--- src/rtl/csr_exec_if.sv ---
`default_nettype none
// ============================================================================
//  Module      : csr_exec_if
//  Description : Bundle of dispatch, common-data-bus, flush and result
//                signals between the CSR execution unit and its environment.
//                master : drives dispatch / CDB / flush, receives results
//                slave  : the CSR execution unit itself
//  Revision    : 1.0 - initial release
// ============================================================================
interface csr_exec_if;

    // Dispatch channel
    logic        dispatch_valid;
    logic        dispatch_ready;
    logic [1:0]  dispatch_op;
    logic [11:0] dispatch_csr_addr;
    logic [31:0] dispatch_csr_old;
    logic        dispatch_rs1_ready;
    logic [5:0]  dispatch_rs1_tag;
    logic [31:0] dispatch_rs1_value;
    logic [5:0]  dispatch_rd_tag;

    // Common data bus broadcast
    logic        cdb_valid;
    logic [5:0]  cdb_tag;
    logic [31:0] cdb_value;

    // Exception kill
    logic        flush;

    // CSR register-file write request
    logic        CSR_done;
    logic [31:0] CSR_Result;
    logic [11:0] RS_CSR_Address;

    // Old CSR value written back to rd
    logic        rd_valid;
    logic [5:0]  rd_tag;
    logic [31:0] rd_value;

    // Buffer fill level
    logic [2:0]  occupancy;

    modport master (
        output dispatch_valid, dispatch_op, dispatch_csr_addr, dispatch_csr_old,
               dispatch_rs1_ready, dispatch_rs1_tag, dispatch_rs1_value,
               dispatch_rd_tag, cdb_valid, cdb_tag, cdb_value, flush,
        input  dispatch_ready, CSR_done, CSR_Result, RS_CSR_Address,
               rd_valid, rd_tag, rd_value, occupancy
    );

    modport slave (
        input  dispatch_valid, dispatch_op, dispatch_csr_addr, dispatch_csr_old,
               dispatch_rs1_ready, dispatch_rs1_tag, dispatch_rs1_value,
               dispatch_rd_tag, cdb_valid, cdb_tag, cdb_value, flush,
        output dispatch_ready, CSR_done, CSR_Result, RS_CSR_Address,
               rd_valid, rd_tag, rd_value, occupancy
    );

endinterface
`default_nettype wire

--- src/rtl/csr_exec_unit.sv ---
`default_nettype none
// ============================================================================
//  Module      : csr_exec_unit
//  Description : In-order CSR execution buffer. Four-entry circular FIFO of
//                dispatched CSR instructions; entries wait for their rs1
//                operand on the CDB, the head entry issues once ready and
//                its result / old value are presented one cycle later.
//  Ports       : clk   - clock, all state on rising edge
//                reset - synchronous, active-high
//                bus   - csr_exec_if.slave (dispatch, CDB, flush, results,
//                        occupancy)
//  Options     : CSR_EXEC_FWD_EN - when defined, an issuing result is
//                forwarded into the old value of younger same-address
//                entries (and a same-cycle dispatch to that address).
//  Revision    : 1.0 - initial release
// ============================================================================
module csr_exec_unit (
    input  wire        clk,
    input  wire        reset,
    csr_exec_if.slave  bus
);

    localparam int         c_DEPTH = 4;
    localparam logic [1:0] c_OP_RO = 2'b00;
    localparam logic [1:0] c_OP_RW = 2'b01;
    localparam logic [1:0] c_OP_RS = 2'b10;
    localparam logic [1:0] c_OP_RC = 2'b11;

    // Entry control state
    logic [c_DEPTH-1:0] r_vld;
    logic [c_DEPTH-1:0] r_rdy;
    logic [1:0]         r_head;
    logic [1:0]         r_tail;
    logic [2:0]         r_count;

    // Entry payload
    logic [1:0]  r_op      [c_DEPTH];
    logic [11:0] r_addr    [c_DEPTH];
    logic [31:0] r_old     [c_DEPTH];
    logic [5:0]  r_src_tag [c_DEPTH];
    logic [31:0] r_src     [c_DEPTH];
    logic [5:0]  r_rd_tag  [c_DEPTH];

    // Registered outputs
    logic        r_done;
    logic [31:0] r_result;
    logic [11:0] r_res_addr;
    logic [5:0]  r_out_tag;
    logic [31:0] r_out_old;

    logic        w_ready;
    logic        w_alloc;
    logic        w_issue;
    logic [31:0] w_result;
    logic        w_new_rdy;
    logic [31:0] w_new_src;
    logic [31:0] w_new_old;

    // Full buffer refuses dispatch even if the head leaves this cycle.
    assign w_ready = (r_count < 3'd4);
    assign w_alloc = bus.dispatch_valid && w_ready && !bus.flush;
    assign w_issue = r_vld[r_head] && r_rdy[r_head] && !bus.flush;

    always_comb begin
        w_result = r_old[r_head];
        case (r_op[r_head])
            c_OP_RW: w_result = r_src[r_head];
            c_OP_RS: w_result = r_old[r_head] | r_src[r_head];
            c_OP_RC: w_result = r_old[r_head] & ~r_src[r_head];
            c_OP_RO: w_result = r_old[r_head];
            default: w_result = r_old[r_head];
        endcase
    end

    // A dispatching entry whose operand is broadcast in the same cycle
    // enters the buffer already awake.
    always_comb begin
        w_new_rdy = bus.dispatch_rs1_ready;
        w_new_src = bus.dispatch_rs1_value;
        if (!bus.dispatch_rs1_ready && bus.cdb_valid &&
            (bus.cdb_tag == bus.dispatch_rs1_tag)) begin
            w_new_rdy = 1'b1;
            w_new_src = bus.cdb_value;
        end
    end

`ifdef CSR_EXEC_FWD_EN
    assign w_new_old = (w_issue && (bus.dispatch_csr_addr == r_addr[r_head])) ?
                       w_result : bus.dispatch_csr_old;
`else
    assign w_new_old = bus.dispatch_csr_old;
`endif

    // Control state: reset dominates flush, flush dominates everything else.
    always_ff @(posedge clk) begin
        if (reset || bus.flush) begin
            r_vld   <= '0;
            r_rdy   <= '0;
            r_head  <= 2'd0;
            r_tail  <= 2'd0;
            r_count <= 3'd0;
        end else begin
            for (int i = 0; i < c_DEPTH; i++) begin
                if (r_vld[i] && !r_rdy[i] && bus.cdb_valid &&
                    (bus.cdb_tag == r_src_tag[i])) begin
                    r_rdy[i] <= 1'b1;
                end
            end
            if (w_issue) begin
                r_vld[r_head] <= 1'b0;
                r_head        <= r_head + 2'd1;
            end
            // The tail slot is never valid while allocating, so this cannot
            // collide with the head clear above.
            if (w_alloc) begin
                r_vld[r_tail] <= 1'b1;
                r_rdy[r_tail] <= w_new_rdy;
                r_tail        <= r_tail + 2'd1;
            end
            case ({w_alloc, w_issue})
                2'b10:   r_count <= r_count + 3'd1;
                2'b01:   r_count <= r_count - 3'd1;
                default: r_count <= r_count;
            endcase
        end
    end

    // Payload carries no reset: contents of invalid slots are never used.
    always_ff @(posedge clk) begin
        for (int i = 0; i < c_DEPTH; i++) begin
            if (r_vld[i] && !r_rdy[i] && bus.cdb_valid &&
                (bus.cdb_tag == r_src_tag[i])) begin
                r_src[i] <= bus.cdb_value;
            end
`ifdef CSR_EXEC_FWD_EN
            // Every other valid entry is younger than the head.
            if (w_issue && r_vld[i] && (2'(i) != r_head) &&
                (r_addr[i] == r_addr[r_head])) begin
                r_old[i] <= w_result;
            end
`endif
        end
        if (w_alloc) begin
            r_op[r_tail]      <= bus.dispatch_op;
            r_addr[r_tail]    <= bus.dispatch_csr_addr;
            r_old[r_tail]     <= w_new_old;
            r_src_tag[r_tail] <= bus.dispatch_rs1_tag;
            r_src[r_tail]     <= w_new_src;
            r_rd_tag[r_tail]  <= bus.dispatch_rd_tag;
        end
    end

    // Result stage: done is a one-cycle pulse, data holds between issues.
    always_ff @(posedge clk) begin
        if (reset) begin
            r_done     <= 1'b0;
            r_result   <= '0;
            r_res_addr <= '0;
            r_out_tag  <= '0;
            r_out_old  <= '0;
        end else begin
            r_done <= w_issue;
            if (w_issue) begin
                r_result   <= w_result;
                r_res_addr <= r_addr[r_head];
                r_out_tag  <= r_rd_tag[r_head];
                r_out_old  <= r_old[r_head];
            end
        end
    end

    assign bus.dispatch_ready = w_ready;
    assign bus.occupancy      = r_count;
    assign bus.CSR_done       = r_done;
    assign bus.CSR_Result     = r_result;
    assign bus.RS_CSR_Address = r_res_addr;
    assign bus.rd_valid       = r_done;
    assign bus.rd_tag         = r_out_tag;
    assign bus.rd_value       = r_out_old;

endmodule
`default_nettype wire

--- src/flat_wrapper.sv ---
// flat-port wrapper written by rule: the top's interface ports become plain ports
module csr_exec_unit_flat 
  (clk, reset, bus_dispatch_valid, bus_dispatch_op, bus_dispatch_csr_addr, bus_dispatch_csr_old, bus_dispatch_rs1_ready, bus_dispatch_rs1_tag, bus_dispatch_rs1_value, bus_dispatch_rd_tag, bus_cdb_valid, bus_cdb_tag, bus_cdb_value, bus_flush, bus_dispatch_ready, bus_CSR_done, bus_CSR_Result, bus_RS_CSR_Address, bus_rd_valid, bus_rd_tag, bus_rd_value, bus_occupancy);
  csr_exec_if bus_i ();
  input  wire clk;
  input  wire reset;
  input wire logic [$bits(bus_i.dispatch_valid)-1:0] bus_dispatch_valid;
  input wire logic [$bits(bus_i.dispatch_op)-1:0] bus_dispatch_op;
  input wire logic [$bits(bus_i.dispatch_csr_addr)-1:0] bus_dispatch_csr_addr;
  input wire logic [$bits(bus_i.dispatch_csr_old)-1:0] bus_dispatch_csr_old;
  input wire logic [$bits(bus_i.dispatch_rs1_ready)-1:0] bus_dispatch_rs1_ready;
  input wire logic [$bits(bus_i.dispatch_rs1_tag)-1:0] bus_dispatch_rs1_tag;
  input wire logic [$bits(bus_i.dispatch_rs1_value)-1:0] bus_dispatch_rs1_value;
  input wire logic [$bits(bus_i.dispatch_rd_tag)-1:0] bus_dispatch_rd_tag;
  input wire logic [$bits(bus_i.cdb_valid)-1:0] bus_cdb_valid;
  input wire logic [$bits(bus_i.cdb_tag)-1:0] bus_cdb_tag;
  input wire logic [$bits(bus_i.cdb_value)-1:0] bus_cdb_value;
  input wire logic [$bits(bus_i.flush)-1:0] bus_flush;
  output wire logic [$bits(bus_i.dispatch_ready)-1:0] bus_dispatch_ready;
  output wire logic [$bits(bus_i.CSR_done)-1:0] bus_CSR_done;
  output wire logic [$bits(bus_i.CSR_Result)-1:0] bus_CSR_Result;
  output wire logic [$bits(bus_i.RS_CSR_Address)-1:0] bus_RS_CSR_Address;
  output wire logic [$bits(bus_i.rd_valid)-1:0] bus_rd_valid;
  output wire logic [$bits(bus_i.rd_tag)-1:0] bus_rd_tag;
  output wire logic [$bits(bus_i.rd_value)-1:0] bus_rd_value;
  output wire logic [$bits(bus_i.occupancy)-1:0] bus_occupancy;
  assign bus_i.dispatch_valid = bus_dispatch_valid;
  assign bus_i.dispatch_op = bus_dispatch_op;
  assign bus_i.dispatch_csr_addr = bus_dispatch_csr_addr;
  assign bus_i.dispatch_csr_old = bus_dispatch_csr_old;
  assign bus_i.dispatch_rs1_ready = bus_dispatch_rs1_ready;
  assign bus_i.dispatch_rs1_tag = bus_dispatch_rs1_tag;
  assign bus_i.dispatch_rs1_value = bus_dispatch_rs1_value;
  assign bus_i.dispatch_rd_tag = bus_dispatch_rd_tag;
  assign bus_i.cdb_valid = bus_cdb_valid;
  assign bus_i.cdb_tag = bus_cdb_tag;
  assign bus_i.cdb_value = bus_cdb_value;
  assign bus_i.flush = bus_flush;
  assign bus_dispatch_ready = bus_i.dispatch_ready;
  assign bus_CSR_done = bus_i.CSR_done;
  assign bus_CSR_Result = bus_i.CSR_Result;
  assign bus_RS_CSR_Address = bus_i.RS_CSR_Address;
  assign bus_rd_valid = bus_i.rd_valid;
  assign bus_rd_tag = bus_i.rd_tag;
  assign bus_rd_value = bus_i.rd_value;
  assign bus_occupancy = bus_i.occupancy;
  csr_exec_unit u_core (.clk(clk), .reset(reset), .bus(bus_i));
endmodule
--- config.mk ---
export PLATFORM = ihp-sg13g2
export DESIGN_NAME = csr_exec_unit_flat
export DESIGN_NICKNAME = d
export VERILOG_FILES = /design/src/rtl/csr_exec_if.sv /design/src/rtl/csr_exec_unit.sv /design/src/flat_wrapper.sv
export SDC_FILE = /design/constraint.sdc
export NUM_CORES = 1
export LEC_CHECK = 0
export ABC_AREA = 1
export BUFFER_PORTS_ARGS = -buffer_cell sg13g2_buf_2
export CAP_MARGIN = 10
export CORE_MARGIN = 20
export CORE_UTILIZATION = 46
export CTS_CLUSTER_SIZE = 8
export DETAILED_ROUTE_END_ITERATION = 8
export PLACE_DENSITY_LB_ADDON = 0.12
export RECOVER_POWER = 25
export SLEW_MARGIN = 25
export SYNTH_ARGS = -nofsm -noshare
export SYNTH_HDL_FRONTEND = slang
export SYNTH_SLANG_ARGS = --single-unit
export TNS_END_PERCENT = 20
--- constraint.sdc ---
create_clock -name clk -period 1.85 [get_ports clk]
set_clock_uncertainty 0.05 [all_clocks]
set_input_delay 0.37 -clock clk [delete_from_list [all_inputs] [get_ports clk]]
set_output_delay 0.37 -clock clk [all_outputs]
set_load 0.005 [all_outputs]
* Yosys cells after proc, flatten, opt, wreduce, memory -nomap -nowiden *
Memories as Yosys holds them, arrays and structs flattened. A register that Yosys moved wholly into a read port is not among the register bits.
Index checks and enable logic that the tools add are counted.

cells by class
  multipliers = 0
  add/subtract/negate cells = 4
  shifts and indexed selects = 0
  mux-type cells = 41
  bitwise gates (word level) = 6
  $lt $le $gt $ge = 5
  div/mod/pow operators = 0
  eq/ne operators = 10
  reductions and logical operators = 29

operator list
  cell                                                               count
  case mux 32 bit (4 select lines)                                   1
  bitwise AND 32 bit                                                 1
  2-to-1 mux 32 bit                                                  1
  inverter 32 bit                                                    1
  OR 32 bit                                                          1
  == test 6 bit                                                      5
  2-to-1 mux 1 bit                                                   23
  logical AND 1 bit                                                  20
  2-to-1 mux 4 bit                                                   4
  2-to-1 mux 2 bit                                                   6
  == test 2 bit, second input constant                               3
  logical NOT 1 bit                                                  6
  < comparator 2 x 3 -> 1 bit, second input constant                 2
  case mux 3 bit (2 select lines)                                    1
  adder 2 x 1 -> 2 bit, second input constant                        2
  bitwise AND 4 bit                                                  1
  binary-select mux 1 bit (select 2 bit)                             2
  bitwise mux 4 bit                                                  1
  demux 1 bit (select 2 bit)                                         2
  == test 2 x 1 -> 1 bit, second input constant                      2
  greater-or-equal comparator 2 x 1 -> 1 bit, second input constant  2
  inverter 4 bit                                                     1
  OR 4 bit                                                           1
  adder 3 x 1 -> 3 bit, second input constant                        1
  5 further kinds                                                    5

storage, ports and cells
  ROM bits = 0
  RAM bits = 360
  latch bits = 0
  memories kept = 6
  flip-flop bits (word level) = 80
  input bits = 134

memories
  memory            depth  bits a word  read ports  clocked after memory_dff  wr ports  RTL line             RTL
  u_core.r_old      4      32           1           1                         1         csr_exec_unit.sv:39  logic [31:0] r_old [c_DEPTH];
  u_core.r_src      4      32           1           1                         5         csr_exec_unit.sv:41  logic [31:0] r_src [c_DEPTH];
  u_core.r_addr     4      12           1           1                         1         csr_exec_unit.sv:38  logic [11:0] r_addr [c_DEPTH];
  u_core.r_rd_tag   4      6            1           1                         1         csr_exec_unit.sv:42  logic [5:0] r_rd_tag [c_DEPTH];
  u_core.r_src_tag  4      6            4           0                         1         csr_exec_unit.sv:40  logic [5:0] r_src_tag [c_DEPTH];
  u_core.r_op       4      2            1           1                         1         csr_exec_unit.sv:37  logic [1:0] r_op [c_DEPTH];

* Logic depth before layout (Yosys ltp) *
Gate-level depths: netlist (run 1).

  depth after elaboration = 10
  mapped depth = 15
  mapped depth without buffers = 12

* Least setup slack after synthesis (run 1) *
Ideal clock, no wire load.

  path type = input-to-reg
  start = input bus_cdb_tag[3]
  end = memory u_core.r_src[1][13]
  setup slack = 0.389 ns
  required time = 1.680 ns
  stages on the path = 12
  library setup time = 0.120 ns
  arrival time = 1.291 ns
  cells stage by stage = buf_8 > nand2_1 > nand4_1 > nor4_2 > nand2_2 > buf_8 > buf_16 > buf_16 > o21ai_1 > buf_4 > nand2_2 > nand3_1

RTL lines
  element          RTL line             RTL
  start, declared  flat_wrapper.sv:16   input wire logic [$bits(bus_i.cdb_tag)-1:0] bus_cdb_tag;
  end, declared    csr_exec_unit.sv:41

==> flow_summary.toml, run 1 <==
[power_and_ir_drop]
powerDensity_nw_per_um2 = 503.4
p_int_mw = 21.49
pwr-share-seq = 0.570
ir_worst_vdd_uv = 14220
p_leak_nw = 2813
switching_share = 0.1723
total_power_mw = 25.97
comb_power_share = 0.064
power.share.clock = 0.366
switching_power_mw = 4.475

[yosys]
synth_cells = 2789
ys_ff_latch = 460
synth_top_area_share = 0.5237
ys_seq_area_frac = 0.5237
synth_area_per_cell_um2 = 15.43
yosysTopAreaCell = "dfrbpq_1"
synth_top_cells_by_count = "nand2_1 (653), dfrbpq_1 (460), o21ai_1 (459)"
yosysUniqueCellTypes = 35
synth_area_leaders = "dfrbpq_1 (52%), nand2_1 (11%), o21ai_1 (9.7%)"
synth_most_common_cell = "nand2_1"
syn-cell-area_um2 = 43030
ys.flop_type = "dfrbpq_1"
yosysWarnings = 1

[sta]
setup_tns_ns = 0
fmax_mhz = 593.3
setup_ws_ns = 0.1645
slew_violations = 0
setup_viol = 0
period_share = 0.9111
rsz0062_at_grt = "false"
hold_violations = 0
min_period_ns = 1.686
hold_slack_ns = 0.1816
worst_pin_slew_ns = 0.3668
relSlewSlack = 0.8537
drv_fanout = 1

[floorplanning]
chipHeight_um = 345.9
die_x_um = 345.9
core_area_um2 = 92320
die-area_um2 = 119600
nWellTaps = 0
initial_core_util = 0.4661
ios = 222
rows = 80

[setup_path]
r2r_slack_ns = 0.16
critPathLaunchType = "flop"
endpoint_kind = "flop"
reg2regPathDepth = 11
cp.required_ns = 2.01
timing.rr.end = "u_core.bus.CSR_Result[6]"
critPathMaxFanout = 8
arrival_ns = 1.85
worstSetupPathType = "reg -> reg"

[global_route]
antenna_found_initial = 0
grt_pass1_vias = 20830
grt-ovfl-total = 0
grt_pass1_wl_um = 147100
grt_use_total = 0.1041
grt_start_max_net_pins = 17

[cells_and_area]
seq_area_um2 = 22540
drive_above_1_share = 0.1030
num_antenna_cells = 0
stdcell_count = 3623
multi_input_area_um2 = 15810
finalInstanceArea_um2 = 51590
areaGrowthSynthToFinish_pct = 19.88
num-fill-cells = 5188
nets = 3752
finish.utilization = 0.5588

[routing]
drt-vias-per-instance = 5.723
metal2Wirelength_um = 51230
via_count = 20730
first_pass_iters = 5
routed_wl_um = 96840
drt.antenna.violating_nets = 0
drcViolationCount = 0
drt_iter0_drc = 1157
metal3WireLength_um = 41070
wl_per_cell_um = 26.73
metal4_length_um = 4386

[clock_network]
clk_pin_slew_ns = 0.02
cts_tree = "built"
ctsHoldBuffers = 0
cts-root-buf = "buf_16"
numCtsBuffers = 75
cts_max_path_buffers = 3
cts_htree_levels = 4
clock_latency_ns = 0.34
clock-sinks = 460

[placement]
place_congestion = 0.5434
pre_cts_ws_ns = -0.1115
place_area_um2 = 48060
portBuffers = 221
dp_cells = 3540
place_hpwl_um = 76470

[status]
outcome = "finished with violations"
violations = "fanout limit"

[hold_path]
min-delay-start = "reset"
hold_path_end = "u_core.bus.RS_CSR_Address[2]"
hold_depth = 2
hold_class = "in -> reg"

[run]
cap_violations = 0
-- sequential cells by signal, indices dropped and copies added (netlist names), named ones only --
signal,cells
u_core.r_vld,4
u_core.r_src,128
u_core.bus.rd_tag,6
u_core.bus.RS_CSR_Address,12
u_core.r_rdy,4
u_core.r_addr,48
u_core.bus.CSR_Result,32
u_core.r_rd_tag,24
u_core.r_old,128
u_core.bus.CSR_done,1
u_core.bus.occupancy,3
u_core.r_op,8
u_core.bus.rd_value,32
u_core.r_tail,2
u_core.r_src_tag,24
u_core.r_head,2
-- cell type report --
class	instances	share of cell area
sequential	460	0.4369
multi-input combinational	1825	0.3065
timing repair buffer	567	0.09510
clock buffer	81	0.07122
tie	460	0.06471
inverter	229	0.02536
clock inverter	1	0.0002110
-- kinds of logic after synthesis --
| group | Yosys count | synth area share |
|---|---|---|
| muxes | 6 | 0.002530 |
| DFF | 460 | 0.5237 |
| AOI/OAI and AO/OA | 796 | 0.1769 |
| buffers and inverters | 503 | 0.1088 |
| xor gates and xnor gates | 16 | 0.005398 |
| other | 1 | 0.0001687 |
| and+or+nand+nor | 1007 | 0.1825 |
-- power groups by stage --
stage	registers, mW	clock network (mW)	logic (mW)
after CTS	14.8	9.60	1.65
final	14.8	9.50	1.66
after detailed placement	14.9	0	1.64
after global placement	14.9	0	1.59
after floorplan	14.8	0	1.19
after global routing	14.9	9.96	1.89
-- worst max-delay path by stage --
stage / cells past startpoint / slack, ns / startpoint / endpoint
after floorplan: 12 / 0.39 / bus_cdb_tag[3] / u_core.r_src[1][13]
after global routing: 10 / 0.001 / flop / u_core.bus.CSR_Result[20]
final: 11 / 0.16 / flop / u_core.bus.CSR_Result[6]
after detailed placement: 11 / -0.11 / bus_cdb_tag[2] / u_core.r_src[3][18]
after CTS: 11 / 0.09 / flop / u_core.bus.CSR_Result[6]
after global placement: 11 / -0.07 / bus_cdb_tag[2] / u_core.r_src[3][25]
-- critical path: stages (launching register included) --
cell,delay (ns)
dfrbpq_2,0.25
buf_8,0.11
buf_2,0.15
buf_1,0.18
buf_1,0.17
a21oi_1,0.09
o21ai_1,0.06
nand2_1,0.10
nor2_1,0.12
nor2_1,0.06
a221oi_1,0.18
nor2_1,0.06
-- layer usage --
| layer | vias to the layer above | global-route usage | share of wire |
|---|---|---|---|
| Metal5 | - | 0.0003668 | 0.0016 |
| Metal4 | 6 | 0.006385 | 0.045 |
| Metal3 | 570 | 0.1599 | 0.42 |
| Metal2 | 9408 | 0.2605 | 0.53 |
| Metal1 | 10750 | - | - |
-- layout by cell type, fill, tap and decap left out, types with 18 or more instances in the layout --
cell type and instances:
nand2_1 652, tiehi 460, o21ai_1 459, dfrbpq_1 459, buf_1 356, inv_1 209
a21oi_1 188, buf_2 171, nor2_1 144, nand3_1 117, a22oi_1 114, buf_16 81
nand2_2 48, a221oi_1 32, buf_8 21, buf_4 19, nor3_1 18
-- timing repair --
item	CTS	global route
endpoints found under the setup margin	0	19
resized for setup	0	5
hold endpoints to repair	0	0
setup buffers	0	1
(Power assumes the default switching activity.)
==> inputs of run 2 (changes only) <==
--- a/config.mk
+++ b/config.mk
@@ -9,7 +9,7 @@
 export BUFFER_PORTS_ARGS = -buffer_cell sg13g2_buf_2
 export CAP_MARGIN = 10
 export CORE_MARGIN = 20
-export CORE_UTILIZATION = 46
+export CORE_UTILIZATION = 45
 export CTS_CLUSTER_SIZE = 8
 export DETAILED_ROUTE_END_ITERATION = 8
 export PLACE_DENSITY_LB_ADDON = 0.12
==> flow_summary.toml, run 2 (synthesized netlist as in run 1, its figures left out) <==
[placement]
place_hpwl_um = 78880
portBuffers = 221
place_area_um2 = 48240
place_congestion = 0.5295

[power_and_ir_drop]
ir_worst_vdd_uv = 14020
powerDensity_nw_per_um2 = 501.6
p_leak_nw = 2924

[sta]
period_share = 0.9092
fmax_mhz = 594.5
rsz0062_at_grt = "false"
min_period_ns = 1.682
worst_pin_slew_ns = 0.3849
slew_violations = 0
relSlewSlack = 0.8465
hold_violations = 0
setup_viol = 0
drv_fanout = 1

[run]
cap_violations = 0

[floorplanning]
die-area_um2 = 122000
chipHeight_um = 349.2
rows = 81
core_area_um2 = 94500
nWellTaps = 0
ios = 222
initial_core_util = 0.4554
die_x_um = 349.2

[global_route]
grt_pass1_vias = 20640
grt-ovfl-total = 0
metal4_usage = 0.003844
grt_pass1_wl_um = 148000
metal3_usage = 0.1620
antenna_found_initial = 0
busiest_layer = "Metal2"
grt_use_total = 0.1041
grt_util_metal2 = 0.2606
grt_start_max_net_pins = 17

[routing]
via_count = 20740
first_pass_iters = 5
drt_iter0_drc = 1169
drt-vias-per-instance = 5.689
routed_wl_um = 98580
wl_per_cell_um = 27.05
drcViolationCount = 0
drt.antenna.violating_nets = 0

[hold_path]
hold_path_end = "u_core.r_src_tag[0][1]"
hold_class = "in -> reg"
hold_depth = 3
min-delay-start = "bus_dispatch_rs1_tag[1]"

[cells_and_area]
layout_common_cells = "nand2_1 (654), tiehi (460), o21ai_1 (459), dfrbpq_1 (459), buf_1 (370)"
finish.utilization = 0.5483
nets = 3774
areaGrowthSynthToFinish_pct = 20.40
drive_above_1_share = 0.1040
final_common_cell = "nand2_1"
num_antenna_cells = 0
reg.largest.list = "u_core.r_old x128, u_core.r_src x128, u_core.r_addr x48"
finalInstanceArea_um2 = 51810

[setup_path]
arrival_ns = 1.84
worstSetupPathType = "reg -> reg"
r2r_slack_ns = 0.17
endpoint_kind = "flop"
reg2regPathDepth = 11
cp.required_ns = 2.00
critPathLaunchType = "flop"
critPathMaxFanout = 8
timing.rr.end = "u_core.bus.CSR_Result[15]"

[clock_network]
clock_latency_ns = 0.33
cts_tree = "built"
numCtsBuffers = 75
clk_pin_slew_ns = 0.03
ctsHoldBuffers = 0
cts_max_path_buffers = 3
clock-sinks = 460
cts_htree_levels = 4
cts-root-buf = "buf_16"

[status]
outcome = "finished with violations"
violations = "fanout limit"
[run 2: cell types whose count changed in the layout (fill, tap and decap cells not counted), sizes merged]
| cell | previous run | this run |
|---|---|---|
| buf | 648 | 670 |
[run 2: repair_timing]
item                       CTS  global route
pin swaps                    0             1
setup buffers                0             6
setup endpoints to repair   19            22
gates resized for setup      1             4
hold endpoints to repair     0             0
[run 2: area by class of cell]
type / count / area [um2]
fill: 5396 / 42690
sequential: 460 / 22540
multi-input combinational: 1825 / 15800
timing repair buffer: 589 / 5135
clock buffer: 81 / 3674
tie: 460 / 3338
inverter: 229 / 1314
clock inverter: 1 / 10.89
[run 2: critical path, cell delays in order (launching register included)]
cell and delay (ns):
dfrbpq_1 0.25, buf_8 0.12, buf_1 0.15, buf_1 0.20, a21oi_1 0.10, o21ai_1 0.05, nand2_1 0.12, nor2_1 0.12
nor2_1 0.05, a221oi_1 0.13, buf_1 0.15, nor2_1 0.06
[run 2: worst max-delay path by stage]
stage               depth (start not counted)  slack, ns                   endpoint
global route                               11       0.02  u_core.bus.CSR_Result[15]
finish                                     11       0.17  u_core.bus.CSR_Result[15]
floorplan                                  12       0.39        u_core.r_src[1][13]
global placement                           11      -0.05         u_core.r_src[0][7]
detailed placement                         10      -0.07  u_core.bus.CSR_Result[16]
CTS                                        11       0.07  u_core.bus.CSR_Result[16]
[run 2: power breakdown]
part	switching, mW	internal (mW)	total [mW]
Combinational	1.05	0.601	1.65
Clock	3.16	6.36	9.52
Sequential	0.287	14.5	14.8
[run 2: metal layers]
layer	wire (um)	up-vias
Metal3	42170	548
Metal4	3760	4
Metal1	-	10810
Metal2	52610	9378
Metal5	38	-
[run 2: per-stage QoR]
step / hold slack [ns] / TNS [ns] / power [mW] / instances / worst slack, ns
global route: 0.1296 / 0 / 26.73 / 3645 / 0.02119
CTS: 0.1544 / 0 / 26.06 / 3639 / 0.06658
global placement: 0.2276 / -1.086 / 16.48 / 3556 / -0.05339
finish: 0.2028 / 0 / 25.99 / 3645 / 0.1681
floorplan: 0.2175 / 0 / 16.00 / 3248 / 0.3893
detailed placement: 0.2316 / -1.317 / 16.55 / 3557 / -0.06989
==> inputs of run 3 (changes only) <==
==> constraint.sdc (replaced) <==
create_clock -name clk -period 1.85 [get_ports clk]
set_clock_uncertainty 0.05 [all_clocks]
set_input_delay 0.0925 -clock clk [delete_from_list [all_inputs] [get_ports clk]]
set_output_delay 0.0925 -clock clk [all_outputs]
set_load 0.005 [all_outputs]
==> flow_summary.toml, run 3 (synthesized netlist as in run 1, its figures left out) <==
[status]
outcome = "finished with violations"
violations = "fanout limit"

[setup_path]
crit_path_max_incr_delay_ns = 0.37
worstSetupPathType = "in -> reg"
cp_top_family = "buffers and inverters"
cp.required_ns = 1.99
cpMostUsedCell = "buf_1"
reg2regPathDepth = 9
arrival_ns = 1.86
critPathMaxFanout = 8
crit_chain = "dlygate4sd3_1 > buf_2 > inv_2 > nand3_1 > nor2b_2 > nand2_2 > buf_1 > buf_1 > buf_1 > buf_1 > o21ai_1"
cp_num_cells = 11
critPathLaunchType = "input port"
crit_path_top_delay_cell = "dlygate4sd3_1"
crit_buf_inv = 7
endpoint_kind = "flop"

[clock_network]
clock-sinks = 460
clock_latency_ns = 0.34
cts_max_path_buffers = 3
clk_pin_slew_ns = 0.02
numCtsBuffers = 75
cts_htree_levels = 4
cts_tree = "built"
cts-root-buf = "buf_16"

[routing]
routed_wl_um = 97500
drt-vias-per-instance = 5.677
drt_iter0_drc = 1297
metal2Wirelength_um = 52470
drt.antenna.violating_nets = 0
drcViolationCount = 0
wl_per_cell_um = 26.35
first_pass_iters = 5
metal4_length_um = 4028
via_count = 21010
metal3WireLength_um = 40990

[placement]
pre_cts_ws_ns = 0.1616
place_hpwl_um = 78020
portBuffers = 221
place_area_um2 = 47550
place_congestion = 0.5266

[sta]
fmax_mhz = 580.1
setup_viol = 0
slew_violations = 0
hold_violations = 0
setup_ws_ns = 0.1262
relSlewSlack = 0.8451
drv_fanout = 1
min_period_ns = 1.724
rsz0062_at_grt = "false"
period_share = 0.9318
worst_pin_slew_ns = 0.3885
setup_tns_ns = 0

[global_route]
grt_pass1_wl_um = 146600
grt_use_total = 0.1023
grt_pass1_vias = 20930
grt-ovfl-total = 0
grt_start_max_net_pins = 17
antenna_found_initial = 0

[power_and_ir_drop]
powerDensity_nw_per_um2 = 495.3
ir_worst_vdd_uv = 13400
pwr-share-seq = 0.569
switching_share = 0.1719
p_int_mw = 21.58
power.share.clock = 0.364
comb_power_share = 0.068
total_power_mw = 26.06
p_leak_nw = 2894
switching_power_mw = 4.480

[floorplanning]
die-area_um2 = 122000
ios = 222
chipHeight_um = 349.2
rows = 81
nWellTaps = 0
initial_core_util = 0.4554
die_x_um = 349.2
core_area_um2 = 94500

[cells_and_area]
num_antenna_cells = 0
nets = 3830
areaGrowthSynthToFinish_pct = 22.26
finalInstanceArea_um2 = 52610
reg.largest.list = "u_core.r_old x128, u_core.r_src x128, u_core.r_addr x48"
final_common_cell = "nand2_1"
drive_above_1_share = 0.08862
layout_common_cells = "nand2_1 (653), dfrbpq_1 (460), tiehi (460), o21ai_1 (459), buf_1 (385)"
num-fill-cells = 5316

[hold_path]
hold_class = "in -> reg"
hold_depth = 5

[run]
cap_violations = 0
run 3: changes by cell type in the layout (fill, tap and decap cells not counted), sizes merged:
cell / before / now
buf: 670 / 632
dlygate4sd3: 0 / 94
run 3: layout make-up:
class | instances | area [um2] | share of cell area
Clock buffer | 81 | 3674 | 0.06984
Clock inverter | 1 | 10.89 | 0.0002069
Inverter | 229 | 1315 | 0.02500
Multi-Input combinational cell | 1825 | 15810 | 0.3005
Sequential cell | 460 | 22530 | 0.4283
Tie cell | 460 | 3338 | 0.06346
Timing Repair Buffer | 645 | 5926 | 0.1126
run 3: layer usage:
metal / up-vias / share of wire / GRT usage
Metal5: - / 0.00017 / 0
Metal1: 10900 / - / -
Metal3: 530 / 0.42 / 0.1558
Metal4: 6 / 0.041 / 0.004399
Metal2: 9576 / 0.54 / 0.2600
run 3: power groups by stage:
stage               registers (mW)  clock network (mW)  logic [mW]
floorplan                     14.8                   0        1.19
global placement              14.9                   0        1.57
detailed placement            14.9                   0        1.62
CTS                           14.8                9.58        1.75
global route                  14.9                9.93        1.99
finish                        14.8                9.48        1.76
run 3: tightest hold or removal path, cell delays in order:
cell and delay [ns]:
buf_2 0.06, nand2_1 0.04, o21ai_1 0.10, nand2_1 0.05
nand2_1 0.04
run 3: metrics by stage:
step	utilization	instances	hold WS, ns
4_1_cts	0.5583	3700	0.006307
5_1_grt	0.5567	3701	0.008634
2_1_floorplan	-	3248	0.1720
3_5_place_dp	0.5032	3525	0.2310
3_3_place_gp	0.5031	3523	0.2272
6_report	0.5567	3701	0.05037
run 3: path summary, 6_finish.rpt:
| kind | from | endpoint | slack, ns |
|---|---|---|---|
| setup reg to reg | u_core.bus.occupancy[2] | u_core.r_old[3][25] | 0.14 |
| setup / recovery | bus_flush | u_core.r_old[3][25] | 0.13 |
| hold reg to reg | u_core.r_old[0][23] | u_core.r_old[0][23] | 0.24 |
| hold / removal | bus_dispatch_rs1_value[28] | u_core.r_src[0][28] | 0.05 |
run 3: timing repair:
item / 4_1_cts / 5_1_grt
hold endpoints to repair: 365 / 1
setup endpoints to repair: 0 / 5
setup buffers: 0 / 0
hold buffers: 93 / 1
gates resized for setup: 0 / 1
